**config.mk**
```make
export PLATFORM = ihp-sg13g2
export DESIGN_NAME = video_layer_fetch_flat
export DESIGN_NICKNAME = d
export VERILOG_FILES = /design/src/rtl/video_layer_fetch_if.sv /design/src/rtl/video_layer_fetch.sv /design/src/flat_wrapper.sv
export SDC_FILE = /design/constraint.sdc
export NUM_CORES = 1
export LEC_CHECK = 0
export ABC_AREA = 1
export BUFFER_PORTS_ARGS = -buffer_cell sg13g2_buf_2
export CAP_MARGIN = 5
export CELL_PAD_IN_SITES_DETAIL_PLACEMENT = 1
export CELL_PAD_IN_SITES_GLOBAL_PLACEMENT = 1
export CORE_ASPECT_RATIO = 0.8
export CORE_UTILIZATION = 40
export DETAILED_ROUTE_END_ITERATION = 10
export GPL_TIMING_DRIVEN = 0
export PLACE_DENSITY_LB_ADDON = 0.1
export SYNTH_ARGS = -nofsm -noshare
export SYNTH_HDL_FRONTEND = slang
export SYNTH_SLANG_ARGS = --single-unit
```
**constraint.sdc**
```tcl
create_clock -name clk_i -period 1.2 [get_ports clk_i]
set_input_delay 0.12 -clock clk_i [delete_from_list [all_inputs] [get_ports clk_i]]
set_output_delay 0.12 -clock clk_i [all_outputs]
set_load 0.05 [all_outputs]
```
**src/rtl/video_layer_fetch_if.sv**
```systemverilog
// VRAM read port shared by the layer fetcher (master) and the VRAM arbiter (slave).
interface video_layer_fetch_if;
    logic [14:0] vram_addr;
    logic        vram_strobe;
    logic        vram_ack;
    logic [31:0] vram_data;

    modport master (output vram_addr, vram_strobe, input vram_ack, vram_data);
    modport slave  (input vram_addr, vram_strobe, output vram_ack, vram_data);
endinterface

```
**src/rtl/video_layer_fetch.sv**
```systemverilog
// Per-layer scanline prefetcher: VRAM words -> byte-wide double-banked line buffer.
// Optional build macro VIDEO_FETCH_LINE_DOUBLE_EN repeats each source line on two scanlines.
module video_layer_fetch #(
    parameter int LINE_PIXELS  = 640,
    parameter int ACTIVE_LINES = 480,
    parameter int STRIDE_WORDS = 160
) (
    input  logic                       clk_i,
    input  logic                       rst_ni,
    input  logic                       next_frame_i,
    input  logic                       next_line_i,
    input  logic                       layer_enable_i,
    input  logic [14:0]                fb_base_i,
    video_layer_fetch_if.master        vram,
    output logic [10:0]                buff_addr_o,
    output logic [7:0]                 buff_data_o,
    output logic                       buff_we_o,
    output logic                       display_bank_o,
    output logic                       busy_o,
    output logic                       overrun_o
);
    localparam logic [7:0]  LAST_WORD  = 8'(LINE_PIXELS / 4 - 1);
    localparam logic [10:0] LINE_LIMIT = 11'(ACTIVE_LINES);
    localparam logic [14:0] STRIDE     = 15'(STRIDE_WORDS);

    typedef enum logic [1:0] {IDLE, REQ, UNPACK, DRAIN} state_t;

    state_t      state, state_nx;
    logic [14:0] line_addr, line_addr_new, req_addr, addr_step;
    logic [9:0]  line_cnt, line_cnt_inc;
    logic [7:0]  word_cnt;
    logic [1:0]  byte_sel;
    logic [31:0] data_p1;
    logic        wr_bank;
    logic        pend, pend_nx;
    logic        boundary, want_fetch, writing;
    logic        start, advance, take;

    function automatic logic [7:0] select_byte(input logic [31:0] word, input logic [1:0] sel);
        case (sel)
            2'd0:    return word[7:0];
            2'd1:    return word[15:8];
            2'd2:    return word[23:16];
            default: return word[31:24];
        endcase
    endfunction

    assign boundary     = next_frame_i | next_line_i;
    assign line_cnt_inc = line_cnt + 10'd1;

`ifdef VIDEO_FETCH_LINE_DOUBLE_EN
    // Source address moves on only after the second scanline of each pair.
    assign addr_step = line_cnt[0] ? STRIDE : 15'd0;
`else
    assign addr_step = STRIDE;
`endif

    assign line_addr_new = next_frame_i ? fb_base_i :
                           next_line_i  ? line_addr + addr_step : line_addr;
    assign want_fetch    = layer_enable_i &
                           (next_frame_i | ({1'b0, line_cnt_inc} < LINE_LIMIT));

    // A boundary during unpack kills the write in the same cycle.
    assign writing        = (state == UNPACK) && !boundary;
    assign buff_we_o      = writing;
    assign buff_addr_o    = writing ? {wr_bank, word_cnt, byte_sel} : 11'd0;
    assign buff_data_o    = writing ? select_byte(data_p1, byte_sel) : 8'd0;
    assign vram.vram_addr   = req_addr;
    assign vram.vram_strobe = (state == REQ) || (state == DRAIN);
    assign busy_o           = (state != IDLE);

    always_comb begin
        state_nx = state;
        pend_nx  = pend;
        start    = 1'b0;
        advance  = 1'b0;
        take     = 1'b0;
        case (state)
            IDLE: begin
                if (boundary && want_fetch) begin
                    start    = 1'b1;
                    state_nx = REQ;
                end
            end
            REQ: begin
                if (boundary) begin
                    if (vram.vram_ack) begin
                        start    = want_fetch;
                        state_nx = want_fetch ? REQ : IDLE;
                    end else begin
                        pend_nx  = want_fetch;
                        state_nx = DRAIN;
                    end
                end else if (vram.vram_ack) begin
                    take     = 1'b1;
                    state_nx = UNPACK;
                end
            end
            UNPACK: begin
                if (boundary) begin
                    start    = want_fetch;
                    state_nx = want_fetch ? REQ : IDLE;
                end else if (byte_sel == 2'd3) begin
                    if (word_cnt == LAST_WORD || !layer_enable_i) begin
                        state_nx = IDLE;
                    end else begin
                        advance  = 1'b1;
                        state_nx = REQ;
                    end
                end
            end
            DRAIN: begin
                // The orphaned request must be acked before the new line is requested.
                if (boundary)
                    pend_nx = want_fetch;
                if (vram.vram_ack) begin
                    if (boundary ? want_fetch : pend) begin
                        start    = 1'b1;
                        state_nx = REQ;
                    end else begin
                        state_nx = IDLE;
                    end
                end
            end
            default: state_nx = IDLE;
        endcase
    end

    always_ff @(posedge clk_i or negedge rst_ni) begin
        if (!rst_ni) begin
            state          <= IDLE;
            pend           <= 1'b0;
            line_addr      <= 15'd0;
            line_cnt       <= 10'd0;
            word_cnt       <= 8'd0;
            byte_sel       <= 2'd0;
            req_addr       <= 15'd0;
            wr_bank        <= 1'b1;
            display_bank_o <= 1'b0;
            overrun_o      <= 1'b0;
        end else begin
            state     <= state_nx;
            pend      <= pend_nx;
            overrun_o <= boundary & busy_o;
            if (next_frame_i) begin
                line_addr <= fb_base_i;
                line_cnt  <= 10'd0;
            end else if (next_line_i) begin
                line_addr      <= line_addr_new;
                line_cnt       <= line_cnt_inc;
                display_bank_o <= wr_bank;
                wr_bank        <= ~wr_bank;
            end
            if (start) begin
                word_cnt <= 8'd0;
                req_addr <= line_addr_new;
            end else if (advance) begin
                word_cnt <= word_cnt + 8'd1;
                req_addr <= req_addr + 15'd1;
            end
            if (take)
                byte_sel <= 2'd0;
            else if (writing)
                byte_sel <= byte_sel + 2'd1;
        end
    end

    // Fetched word holds pure data; it is only consumed while unpacking.
    always_ff @(posedge clk_i) begin
        if (take)
            data_p1 <= vram.vram_data;
    end
endmodule

```
**src/flat_wrapper.sv**
```systemverilog
// flat-port wrapper written by rule: the top's interface ports become plain ports
module video_layer_fetch_flat 
#(
    parameter int LINE_PIXELS  = 640,
    parameter int ACTIVE_LINES = 480,
    parameter int STRIDE_WORDS = 160
)
  (clk_i, rst_ni, next_frame_i, next_line_i, layer_enable_i, fb_base_i, buff_addr_o, buff_data_o, buff_we_o, display_bank_o, busy_o, overrun_o, vram_vram_addr, vram_vram_strobe, vram_vram_ack, vram_vram_data);
  video_layer_fetch_if vram_i ();
  input  logic clk_i;
  input  logic rst_ni;
  input  logic next_frame_i;
  input  logic next_line_i;
  input  logic layer_enable_i;
  input  logic [14:0] fb_base_i;
  output logic [10:0] buff_addr_o;
  output logic [7:0] buff_data_o;
  output logic buff_we_o;
  output logic display_bank_o;
  output logic busy_o;
  output logic overrun_o;
  output wire logic [$bits(vram_i.vram_addr)-1:0] vram_vram_addr;
  output wire logic [$bits(vram_i.vram_strobe)-1:0] vram_vram_strobe;
  input wire logic [$bits(vram_i.vram_ack)-1:0] vram_vram_ack;
  input wire logic [$bits(vram_i.vram_data)-1:0] vram_vram_data;
  assign vram_vram_addr = vram_i.vram_addr;
  assign vram_vram_strobe = vram_i.vram_strobe;
  assign vram_i.vram_ack = vram_vram_ack;
  assign vram_i.vram_data = vram_vram_data;
  video_layer_fetch #(.LINE_PIXELS(LINE_PIXELS), .ACTIVE_LINES(ACTIVE_LINES), .STRIDE_WORDS(STRIDE_WORDS)) u_core (.clk_i(clk_i), .rst_ni(rst_ni), .next_frame_i(next_frame_i), .next_line_i(next_line_i), .layer_enable_i(layer_enable_i), .fb_base_i(fb_base_i), .vram(vram_i), .buff_addr_o(buff_addr_o), .buff_data_o(buff_data_o), .buff_we_o(buff_we_o), .display_bank_o(display_bank_o), .busy_o(busy_o), .overrun_o(overrun_o));
endmodule
```
Word level (Yosys, flattened, before mapping). Index checks and enable logic that the tools add are counted.

Flip-flop bits (word level): 88. Input bits: 53. Output and inout port bits: 39. Word-level logic and storage cells: 96.

Add/sub/neg operators: 5. $lt $le $gt $ge: 1. Equal/unequal tests: 13. Mux-type cells: 44. Bitwise operators: 6. Reductions and logical operators: 16.

Operator list (count): $mux W15 (6); $mux W8 (3); $pmux W8 S3 (1); $mux W10 (2); $mux W1 (19); $mux W2 (9); $add A15 B1 Y15 const B (1); $add A15 B8 Y15 const B (1); $mux W11 (1); $add A10 B1 Y10 const B (1); $lt A10 B9 Y1 const B (1); $reduce_bool A2 Y1 (5); $add A8 B1 Y8 const B (1); $eq A2 B2 Y1 const B (4); $eq A8 B8 Y1 const B (1); $pmux W2 S4 (1); $ne A3 B2 Y1 const B (2); $eq A2 B1 Y1 const B (2); $logic_not A2 Y1 (2); $ne A2 B1 Y1 const B (2); $ne A2 B2 Y1 const B (2); $pmux W1 S4 (1); $reduce_and A4 Y1 (1); $reduce_and A3 Y1 (1); other kinds (9) (15).

Longest topological paths before layout. Gate-level depths: netlist of the first run.

Depth after elaboration: 9. Gate-level depth with buffers: 14. Gate-level depth less buffers: 14.

Least setup slack after synthesis of the first run. OpenSTA, ideal clock, no wires.

Kind: input -> register. From: input next_line_i. To: register u_core.byte_sel[1]. Library setup time: 0.131 ns. Arrival: 1.528 ns. Required time: 1.069 ns. Setup slack: -0.459 ns. Stages: 9. Buffers on the path: 2. Cells stage by stage: buf_4 nor2_2 inv_4 nor3_2 inv_2 buf_1 nor2_1 nor2_1 nor3_1.

Word-level cells in the longest chain between the ends: 4. Elaborated cells on any way between the ends: 7. Those cells by class: 3 x mux; 1 x bitwise; 3 x reduce/logical.

RTL lines: start: declaration (line flat_wrapper.sv:13) `input logic next_line_i;`; $or A1 B1 Y1 (line video_layer_fetch.sv:48) `assign boundary = next_frame_i | next_line_i;`; $logic_not A1 Y1 (line video_layer_fetch.sv:64) `assign writing = (state == UNPACK) && !boundary;`; $logic_and A1 B1 Y1 (line video_layer_fetch.sv:64); via buff_we_o (line flat_wrapper.sv:18) `output logic buff_we_o;`; $reduce_bool A2 Y1 (no source line); end signal: assignment (line video_layer_fetch.sv:164) `byte_sel <= byte_sel + 2'd1;`; end: declaration (line video_layer_fetch.sv:32) `logic [1:0] byte_sel;`.

The timed path passes the listed nets, and every way through them passes these cells. A chain may end at the register's enable or synchronous reset.

Worst setup path after layout of the first run.
From: register u_core.line_cnt[4]. To: register u_core.word_cnt[3].

Word-level cells in the longest chain between the ends: 9. Elaborated cells on any way between the ends: 15. Those cells by class: 1 x add/sub; 1 x order compare; 9 x mux; 2 x bitwise; 2 x reduce/logical.

RTL lines: start: declaration (line video_layer_fetch.sv:30) `logic [9:0] line_cnt, line_cnt_inc;`; start signal: assignment (line video_layer_fetch.sv:150) `line_cnt <= line_cnt_inc;`; $add A10 B1 Y10 (*) (line video_layer_fetch.sv:49) `assign line_cnt_inc = line_cnt + 10'd1;`; $lt A10 B9 Y1 (*) (line video_layer_fetch.sv:61) `(next_frame_i | ({1'b0, line_cnt_inc} < LINE_LIMIT));`; $or A1 B1 Y1 (*) (line video_layer_fetch.sv:61); $and A1 B1 Y1 (*) (line video_layer_fetch.sv:60) `assign want_fetch = layer_enable_i &`; $mux W1; $mux W1 (line video_layer_fetch.sv:117) `if (boundary ? want_fetch : pend) begin`; $mux W1 (line video_layer_fetch.sv:116) `if (vram.vram_ack) begin`; $pmux W1 S4 (*) (line video_layer_fetch.sv:78) `case (state)`; $mux W8 / $reduce_bool A2 Y1 (equally long branches); end signal: assignment (line video_layer_fetch.sv:158) `word_cnt <= word_cnt + 8'd1;`; end: declaration (line video_layer_fetch.sv:31) `logic [7:0] word_cnt;`.

Every way passes the cells marked *; elsewhere a longest branch is shown, timed or not.

==> results of run 1 <==
[synth_stat cells, types with 2 or more instances]
library cell	count
sg13g2_a21o_1	2
sg13g2_a21oi_1	26
sg13g2_a22oi_1	20
sg13g2_and2_1	3
sg13g2_buf_1	9
sg13g2_buf_2	2
sg13g2_buf_4	4
sg13g2_dfrbpq_1	88
sg13g2_inv_1	48
sg13g2_inv_2	2
sg13g2_mux2_1	37
sg13g2_nand2_1	58
sg13g2_nand2_2	4
sg13g2_nand2b_1	8
sg13g2_nand3_1	18
sg13g2_nand4_1	2
sg13g2_nor2_1	60
sg13g2_nor2_2	5
sg13g2_nor2b_1	7
sg13g2_nor3_1	23
sg13g2_nor3_2	7
sg13g2_o21ai_1	21
sg13g2_xnor2_1	10
sg13g2_xor2_1	3
[registers in the layout, summed over array words and instances (netlist names)]
name / flops
u_core.word_cnt: 8
u_core.overrun_o: 1
u_core.vram.vram_addr: 15
u_core.line_cnt: 10
u_core.pend: 1
u_core.data_p1: 32
u_core.wr_bank: 1
u_core.state: 2
u_core.display_bank_o: 1
u_core.byte_sel: 2
u_core.line_addr: 15
[logic make-up (layout without fill, tap and decap cells)]
logic type | after synthesis | count (layout) | share of synthesized area
multiplexers | 37 | 37 | 0.0842
AND/OR/NAND/NOR | 198 | 198 | 0.208
AO/OA/AOI/OAI | 70 | 70 | 0.0857
other | 1 | 32 | 0.000910
XOR/XNOR | 13 | 13 | 0.0237
flip-flops | 88 | 88 | 0.541
buffers and inverters | 67 | 316 | 0.0566
[area by class of cell]
class,count,area (um2),area share
tie cells,32,232,0.0192
plain buffers,14,279,0.0231
repair buffers,219,2590,0.214
flip-flops and latches,88,4330,0.359
clock inverters,8,43.5,0.00361
clock buffers,24,800,0.0663
multi-input cells,318,3490,0.289
inverters,51,307,0.0254
[metrics by stage]
| step | instance area [um2] | std cells |
|---|---|---|
| after floorplan | 8340 | 505 |
| after global placement | 9150 | 594 |
| after detailed placement | 9330 | 619 |
| after CTS | 11700 | 740 |
| after global routing | 12100 | 754 |
| final | 12100 | 754 |
[where the power goes]
| part | total (uW) | internal (uW) | switching, uW |
|---|---|---|---|
| Combinational | 3070 | 1370 | 1690 |
| Sequential | 5750 | 5280 | 467 |
| Clock | 3070 | 2080 | 989 |
| Total | 11900 | 8730 | 3150 |
[per-layer routing]
layer | GRT usage | wire length (um) | vias up
Metal4 | 0.00270 | 449 | 0
Metal1 | - | - | 2167
Metal5 | 0 | 0 | -
Metal2 | 0.238 | 12300 | 1983
Metal3 | 0.148 | 9280 | 70
[worst max-delay path, stage by stage, from the launching register on]
cell and delay, ns:
sg13g2_dfrbpq_2 0.19, sg13g2_nand3_1 0.13, sg13g2_nor3_2 0.18, sg13g2_nand2_2 0.10, sg13g2_nand2b_1 0.06, sg13g2_nand3_1 0.16
sg13g2_nand3_1 0.13, sg13g2_nand2_2 0.08, sg13g2_nand3_1 0.09, sg13g2_nand2_2 0.10, sg13g2_buf_8 0.10, sg13g2_buf_16 0.08
sg13g2_buf_16 0.07, sg13g2_buf_16 0.07, sg13g2_nor3_2 0.08
[final timing paths]
kind / endpoint / depth (start not counted)
worst min register to register: u_core.display_bank_o$_DFFE_PN0P_ / 2
max in group asynchronous: u_core.line_addr[3]$_DFFE_PN0P_ / 4
worst max-delay path: u_core.word_cnt[3]$_DFFE_PN0P_ / 14
min in group asynchronous: u_core.vram.vram_addr[6]$_DFFE_PN0P_ / 3
worst max register to register: u_core.word_cnt[3]$_DFFE_PN0P_ / 14
worst min-delay path: u_core.data_p1[25]$_DFFE_PP_ / 2
[timing repair]
item | CTS | global route
hold buffers | 6 | 7
setup buffers | 99 | 22
hold endpoints to repair | 6 | 7
setup endpoints to repair | 72 | 77
gates resized for setup | 134 | 37
pin swaps | 37 | 25
==> qor.yml, run 1 <==
grt_overflow: 0
route.detailed.vias_per_inst: 5.60
synth_cell_types: 31
avgRoutedWirePerCell_um: 29.2
detail-route-antenna-nets: 0
hold_viol: 0
post-synth-top-area-cell: "sg13g2_dfrbpq_1"
drive_above_1_share: 0.337
detailroute.via_count: 4220
die_x_um: 193
worstMarginPinSlew_ns: 0.260
max_freq_mhz: 573
ff2ff_setup_slack_ns: -0.54
setup-violations-final: 50
initial_utilization: 0.406
most_common_cell_after_layout_fill_and_taps_aside: "sg13g2_buf_1"
yosys_register_bits: 88
leakage_uw: 0.499
remaining_drc_errors: 0
min_period_ns: 1.74
max_slew_vio_count: 0
die_ar_mm2: 0.0311
cts_buf_count: 17
seq_area_frac_synth: 0.541
final_net_count: 794
synth_cells: 474
holdWs_ns: 0.0164
gpl.final_weighted_congestion: 0.477
holdCritStartpoint: "vram_vram_data[25]"
clockRootBuffer: "sg13g2_buf_8"
first_iter_violations: 175
synthesis.yosys.warnings: 1
post-layout-total-power_uw: 11900
status: "finished with violations"
skew_ns: 0.00366
core_mm2: 0.0196
htree_num_levels: 4
critical_path.max_fanout: 8
relative_slew_margins: 0.896
worstReg2RegStart: "u_core.line_cnt[4]$_DFFE_PN0P_"
worst-endpoint-arrival_ns: 1.92
dpl_wire_length_um: 14400
final.period_utilization: 1.45
syn_area_mm2: 0.00798
dp_slack_ns: -0.803
filler_cells_inserted: 1258
layout.core_utilization: 0.615
max_cap_viol_count: 0
grt_util_all_layers: 0.0948
worst_skew_pair.late_latency_ns: 0.30
critical_path.startpoint_type: "flop"
largest_net_degree_at_the_start_of_global_routing: 17
post_synth.cell_area_avg_um2: 16.8
worst_ep_required_time_ns: 1.37
tap-cell-count: 0
critPathCaptureType: "flop"
total_of_buffers_placed_on_input_and_output_ports: 89
yosys_top_cell_area_share: 0.541
clk_path_buf_depth: 2
fanout_violations: 1
hold_path_class: "in -> reg"
postRouteWirelength_um: 22100
floorplan.io_pins: 92
grt_setup_unrepaired: "true"
layout_common_cells: "sg13g2_buf_1 (92), sg13g2_buf_2 (88), sg13g2_dfrbpq_1 (75)"
dr.pass1.iters: 4
cts.sink_count: 88
first_global_vias: 4587
core.rowCount: 33
synth-main-ff-cell: "sg13g2_dfrbpq_1"
power_density_mw_per_mm2: 984
clock_tree_from_tritoncts: "done"
syn_to_final_growth_pct: 51.4
finalWorstSetupSlack_ns: -0.545
antenna-diode-count: 0
violations: "max-fanout violations, negative setup slack"
critPathLaunch: "u_core.line_cnt[4]$_DFFE_PN0P_"
path_clk_slew_ns: 0.03
tns_ns: -15.32
grt_pass1_wl_um: 32900
vdd.ir_drop.worst_mv: 13.3
worstSetupPathType: "reg -> reg"
floorplan.die.height_um: 161
yosys-top-cells-area: "sg13g2_dfrbpq_1 (54%), sg13g2_mux2_1 (8.4%), sg13g2_nor2_1 (5.5%), sg13g2_nand2_1 (5.3%), sg13g2_inv_1 (3.3%)"
antenna_found_initial: 0
Power figures use the tool's default switching activity.
==> run 2: changes to the inputs <==
PLACE_DENSITY_LB_ADDON = 0.2   (was 0.1)
==> run 2 against run 1 <==
Effect of this change:
- the run still ends with max-fanout violations, negative setup slack unresolved
- final area fell by 1.1%
- via count fell by 0.85%
- combinational power rose by 2%
- core utilization fell by 0.66 points
- first-iteration DRC count rose by 4.6%
- fmax rose by 0.97%
- clock power barely moved
- count of clock-buffer cells in the layout fell by 1
- register-to-register slack improved by 0.02 ns
- power rose by 0.37%
- critical path type unchanged
- critical endpoint is now u_core.word_cnt[2]$_DFFE_PN0P_
- largest power group unchanged
==> qor.yml, run 2 (synthesized netlist as in run 1, its figures left out) <==
htree_num_levels: 4
critical_path.startpoint_type: "flop"
final_net_count: 773
placedInstanceArea_mm2: 0.00933
register_area_mm2: 0.00434
worst-endpoint-arrival_ns: 1.89
detail-route-antenna-nets: 0
antenna-diode-count: 0
first_global_vias: 4696
worst_skew_pair.late_latency_ns: 0.30
remaining_drc_errors: 0
finalWorstSetupSlack_ns: -0.528
final.period_utilization: 1.44
largest-register: "u_core.data_p1"
total_of_buffers_placed_on_input_and_output_ports: 89
status: "finished with violations"
max_slew_vio_count: 0
layout.core_utilization: 0.608
filler_cells_inserted: 1239
drive_above_1_share: 0.363
hold_path_class: "in -> reg"
vdd.ir_drop.worst_mv: 15.4
layout_common_cells: "sg13g2_buf_2 (86), sg13g2_buf_1 (76), sg13g2_dfrbpq_1 (71)"
design_area_mm2: 0.0119
multi_input_area_mm2: 0.00353
critPathCaptureType: "flop"
dpl_wire_length_um: 14200
setup-violations-final: 75
floorplan.io_pins: 92
cts_buf_count: 17
swShare: 0.264
min_period_ns: 1.73
tap-cell-count: 0
floorplan.die.height_um: 161
gpl.final_weighted_congestion: 0.511
worstMarginPinSlew_ns: 0.264
leakage_uw: 0.510
p_switching_uw: 3150
first_iter_violations: 183
p_comb_frac: 0.263
grt_util_all_layers: 0.0966
dr.pass1.iters: 4
postRouteWirelength_um: 21900
syn_to_final_growth_pct: 49.8
hold_viol: 0
initial_utilization: 0.406
die_x_um: 193
power.clock.fraction: 0.255
path_clk_slew_ns: 0.03
core.rowCount: 33
avgRoutedWirePerCell_um: 29.9
cts.sink_count: 88
core_mm2: 0.0196
holdCritStartpoint: "vram_vram_data[5]"
grt_setup_unrepaired: "true"
clock_tree_from_tritoncts: "done"
critical_path.max_fanout: 8
route.detailed.vias_per_inst: 5.72
max_freq_mhz: 579
critPathLaunch: "u_core.line_cnt[3]$_DFFE_PN0P_"
antenna_found_initial: 0
skew_ns: 0.00441
largest_register_ff_count: 32
relative_slew_margins: 0.895
clk_path_buf_depth: 2
grt_pass1_wl_um: 33800
worstReg2RegStart: "u_core.line_cnt[3]$_DFFE_PN0P_"
most_common_cell_after_layout_fill_and_taps_aside: "sg13g2_buf_2"
clockRootBuffer: "sg13g2_buf_8"
detailroute.via_count: 4184
power_density_mw_per_mm2: 998
max_cap_viol_count: 0
violations: "max-fanout violations, negative setup slack"
worst_ep_required_time_ns: 1.37
largest_net_degree_at_the_start_of_global_routing: 17
holdWs_ns: 0.0142
worstSetupPathType: "reg -> reg"
grt_overflow: 0
internal_power_uw: 8780
fanout_violations: 1
p_seq_frac: 0.482
die_ar_mm2: 0.0311
## run 2: critical path, stage by stage, from the launching register on
cell	delay [ns]
sg13g2_dfrbpq_2	0.19
sg13g2_nand3_1	0.14
sg13g2_nor3_2	0.15
sg13g2_nand2_2	0.08
sg13g2_nand2b_1	0.06
sg13g2_nand3_1	0.14
sg13g2_buf_1	0.11
sg13g2_nand3_1	0.05
sg13g2_nand2_1	0.08
sg13g2_nand3_1	0.09
sg13g2_nand2_2	0.09
sg13g2_buf_8	0.10
sg13g2_buf_16	0.07
sg13g2_buf_16	0.07
sg13g2_buf_16	0.07
sg13g2_nor3_2	0.09
## run 2: per-layer routing
metal   up-vias  GRT usage  wire length, um
Metal1     2125          -                -
Metal2     1953      0.241            12000
Metal3      106      0.148             9030
Metal4        0    0.00682              827
Metal5        -          0                0
## run 2: per-stage QoR
step / worst slack, ns / power [uW] / instances / TNS, ns
2_1_floorplan: -0.300 / 7280 / 505 / -10.29
3_3_place_gp: -0.387 / 7950 / 594 / -17.76
3_5_place_dp: -0.844 / 8080 / 619 / -32.18
4_1_cts: -0.441 / 11700 / 742 / -14.02
5_1_grt: -0.667 / 12400 / 732 / -27.66
6_report: -0.528 / 11900 / 732 / -18.34
## run 2: repair_timing
item | 4_1_cts | 5_1_grt
gates resized for setup | 133 | 58
setup buffers | 103 | 33
pin swaps | 31 | 30
setup endpoints to repair | 72 | 80
hold endpoints to repair | 1 | 5
hold buffers | 1 | 5
## run 2: layout make-up
| type | count | share of cell area |
|---|---|---|
| sequential | 88 | 0.363 |
| timing repair buffer | 197 | 0.200 |
| inverter | 51 | 0.0260 |
| tie | 32 | 0.0194 |
| clock inverter | 8 | 0.00364 |
| clock buffer | 23 | 0.0664 |
| multi-input combinational | 318 | 0.296 |
| buffer | 15 | 0.0251 |
## run 2: worst paths after layout
kind / end / slack [ns] / cells after the start
max in group asynchronous: u_core.line_addr[2]$_DFFE_PN0P_ / 0.49 / 4
worst max register to register: u_core.word_cnt[2]$_DFFE_PN0P_ / -0.53 / 15
worst min register to register: u_core.display_bank_o$_DFFE_PN0P_ / 0.29 / 2
min in group asynchronous: u_core.word_cnt[7]$_DFFE_PN0P_ / 0.36 / 3
worst min-delay path: u_core.data_p1[5]$_DFFE_PP_ / 0.01 / 2
worst max-delay path: u_core.word_cnt[2]$_DFFE_PN0P_ / -0.53 / 15
## run 2: power by group through the flow
| stage | Sequential (uW) | Clock, uW | Combinational, uW |
|---|---|---|---|
| 3_3_place_gp | 5700 | 0 | 2250 |
| 3_5_place_dp | 5740 | 0 | 2340 |
| 6_report | 5750 | 3040 | 3130 |
| 2_1_floorplan | 6030 | 0 | 1250 |
| 5_1_grt | 5840 | 3190 | 3370 |
| 4_1_cts | 5740 | 3080 | 2900 |
==> run 3: changes to the inputs <==
ABC_AREA = default   (was 1)
==> run 3 against run 2 <==
Effect of this change:
- the flow still finishes with violations (max-fanout violations, negative setup slack)
- critical path depth decreased by 6
- first-iteration DRC count decreased by 20%
- die area increased by 1.5%
- core utilization decreased by 1.2 points
- highest routed layer unchanged
- via count decreased by 13%
- combinational power decreased by 46%
- non-clock buffer count decreased by 15
- cell count decreased by 11%
- clock skew about the same
- sequential cell count unchanged
- clock power about the same
==> qor.yml, run 3 <==
finalWorstSetupSlack_ns: -0.153
critical_path.max_fanout: 6
total_of_buffers_placed_on_input_and_output_ports: 90
remaining_drc_errors: 0
fanout_violations: 1
post-synth-top-area-cell: "sg13g2_dfrbpq_1"
clock_tree_from_tritoncts: "done"
most_common_cell_after_layout_fill_and_taps_aside: "sg13g2_buf_2"
combined_buffer_and_inverter_count_along_the_critical_path: 3
synthMostInstantiatedCell: "sg13g2_dfrbpq_1"
worstSetupPathType: "reg -> reg"
worst_ep_required_time_ns: 1.38
postRouteWirelength_um: 19500
worstMarginPinSlew_ns: 0.290
timing.critical_path.mode_cell: "sg13g2_buf_2"
worstReg2RegEnd: "u_core.vram.vram_addr[14]$_DFFE_PN0P_"
ff2ff_setup_slack_ns: -0.15
cts.sink_count: 88
critical_path.startpoint_type: "flop"
final_net_count: 688
dp_slack_ns: -0.739
yosys_top_cell_area_share: 0.530
detailroute.via_count: 3633
tap-cell-count: 0
die_x_um: 194
synthesis.yosys.warnings: 1
path_clk_slew_ns: 0.03
yosys-top-cells-area: "sg13g2_dfrbpq_1 (53%), sg13g2_mux2_1 (8.7%), sg13g2_and2_1 (4.4%), sg13g2_xnor2_1 (4.1%), sg13g2_mux4_1 (3.7%)"
filler_cells_inserted: 1198
power.clock.fraction: 0.313
syn_area_mm2: 0.00813
vdd.ir_drop.worst_mv: 9.82
route.detailed.vias_per_inst: 5.61
max_cap_viol_count: 0
largest-register: "u_core.data_p1"
seq_area_frac_synth: 0.530
multi_input_area_mm2: 0.00354
grt_pass1_wl_um: 29300
antenna-diode-count: 0
core.rowCount: 33
floorplan.die.height_um: 163
worst_skew_pair.late_latency_ns: 0.30
critPathLaunch: "u_core.line_cnt[4]$_DFFE_PN0P_"
leakage_uw: 0.554
drive_above_1_share: 0.315
post_synth.cell_area_avg_um2: 19.6
critPathCaptureType: "flop"
register_area_mm2: 0.00435
first_global_vias: 4039
first_iter_violations: 147
p_switching_uw: 2040
power_density_mw_per_mm2: 828
p_seq_frac: 0.515
final.period_utilization: 1.13
grt_setup_unrepaired: "true"
worst_path_largest_cell_delay_ns: 0.19
max_slew_vio_count: 0
dr.pass1.iters: 4
grt_overflow: 0
worst-endpoint-arrival_ns: 1.53
swShare: 0.209
avgRoutedWirePerCell_um: 30.1
design_area_mm2: 0.0118
reg2reg_depth: 9
whs_path_depth: 2
hold_path_class: "in -> reg"
relative_slew_margins: 0.884
floorplan.io_pins: 92
worstReg2RegStart: "u_core.line_cnt[4]$_DFFE_PN0P_"
largest_register_ff_count: 32
hold_viol: 0
dpl_wire_length_um: 14100
antenna_found_initial: 0
internal_power_uw: 7740
synth_cell_types: 35
synth_cells: 414
cts_buf_count: 17
core_mm2: 0.0198
ys_top_cells_by_count: "sg13g2_dfrbpq_1 (88), sg13g2_and2_1 (39), sg13g2_mux2_1 (39)"
hold_end: "u_core.data_p1[13]$_DFFE_PP_"
grt_util_all_layers: 0.0833
min_period_ns: 1.35
critPathTopFamily: "simple AND/OR/NAND/NOR gates"
holdCritStartpoint: "vram_vram_data[13]"
violations: "max-fanout violations, negative setup slack"
htree_num_levels: 4
yosys_register_bits: 88
gpl.final_weighted_congestion: 0.482
clk_path_buf_depth: 2
layout_common_cells: "sg13g2_buf_2 (84), sg13g2_dfrbpq_1 (68), sg13g2_buf_1 (55)"
initial_utilization: 0.410
die_ar_mm2: 0.0316
placedInstanceArea_mm2: 0.00949
synth-main-ff-cell: "sg13g2_dfrbpq_1"
clockRootBuffer: "sg13g2_buf_8"
path_cells: "and4_1, buf_2, nand4_1, nand3_1, buf_2, a221oi_1, buf_2, and2_1, or4_1"
layout.core_utilization: 0.596
largest_net_degree_at_the_start_of_global_routing: 17
syn_to_final_growth_pct: 45.3
max_freq_mhz: 739
setup-violations-final: 40
detail-route-antenna-nets: 0
slowest_library_cell_on_the_worst_path: "sg13g2_dfrbpq_2"
p_comb_frac: 0.172
status: "finished with violations"
skew_ns: 0.00412
-- run 3: area by class of cell --
cell class / count / area share
plain buffers: 23 / 0.0346
clock buffers: 24 / 0.0678
clock inverters: 8 / 0.00369
inverters: 11 / 0.00507
multi-input cells: 288 / 0.300
flip-flops and latches: 88 / 0.368
tie cells: 32 / 0.0197
repair buffers: 174 / 0.201
-- run 3: cell families after synthesis --
kind of cell	after synthesis	share of synthesized area
compound gates	44	0.0527
xor+xnor	38	0.0678
buf+inv	37	0.0433
flops	88	0.530
mux	47	0.125
other cells	1	0.000893
simple gates	159	0.181
-- run 3: power by group through the flow --
stage	combinational, uW	clock (uW)	sequential (uW)
CTS	1670	3100	5030
global route	1820	3230	5090
global placement	1410	0	5030
detailed placement	1480	0	5060
finish	1680	3060	5030
floorplan	872	0	5180
-- run 3: worst max path at each step --
| stage | endpoint | slack, ns | cells after the start |
|---|---|---|---|
| detailed placement | u_core.vram.vram_addr[6]$_DFFE_PN0P_ | -0.74 | 12 |
| finish | u_core.vram.vram_addr[14]$_DFFE_PN0P_ | -0.15 | 9 |
| floorplan | u_core.vram.vram_addr[14]$_DFFE_PN0P_ | -0.17 | 7 |
| CTS | buff_data_o[5] | -0.16 | 9 |
| global placement | u_core.vram.vram_addr[14]$_DFFE_PN0P_ | -0.29 | 7 |
| global route | u_core.word_cnt[7]$_DFFE_PN0P_ | -0.26 | 9 |
-- run 3: layer usage --
metal,routed length (um),GRT usage
Metal2,10800,0.202
Metal3,8580,0.137
Metal4,95,0
Metal5,0,0
-- run 3: metrics by stage --
step	cells	TNS (ns)	hold WS (ns)	total power, uW
global placement	535	-7.00	0.289	6440
global route	648	-8.02	0.00135	10100
finish	648	-3.98	0.0164	9780
floorplan	445	-0.614	0.217	6050
detailed placement	563	-26.50	0.295	6540
CTS	637	-4.54	0.00136	9800
-- run 3: timing repair --
item / 4_1_cts / 5_1_grt
setup buffers: 42 / 6
endpoints found under the setup margin: 69 / 70
pin swaps: 31 / 16
gates resized for setup: 118 / 19
hold endpoints to repair: 5 / 8
hold buffers: 5 / 8
-- run 3: worst register-to-register path: stages, from the launching register on --
cell,delay [ns]
sg13g2_dfrbpq_2,0.19
sg13g2_and4_1,0.18
sg13g2_buf_2,0.09
sg13g2_nand4_1,0.12
sg13g2_nand3_1,0.11
sg13g2_buf_2,0.11
sg13g2_a221oi_1,0.08
sg13g2_buf_2,0.14
sg13g2_and2_1,0.08
sg13g2_or4_1,0.15
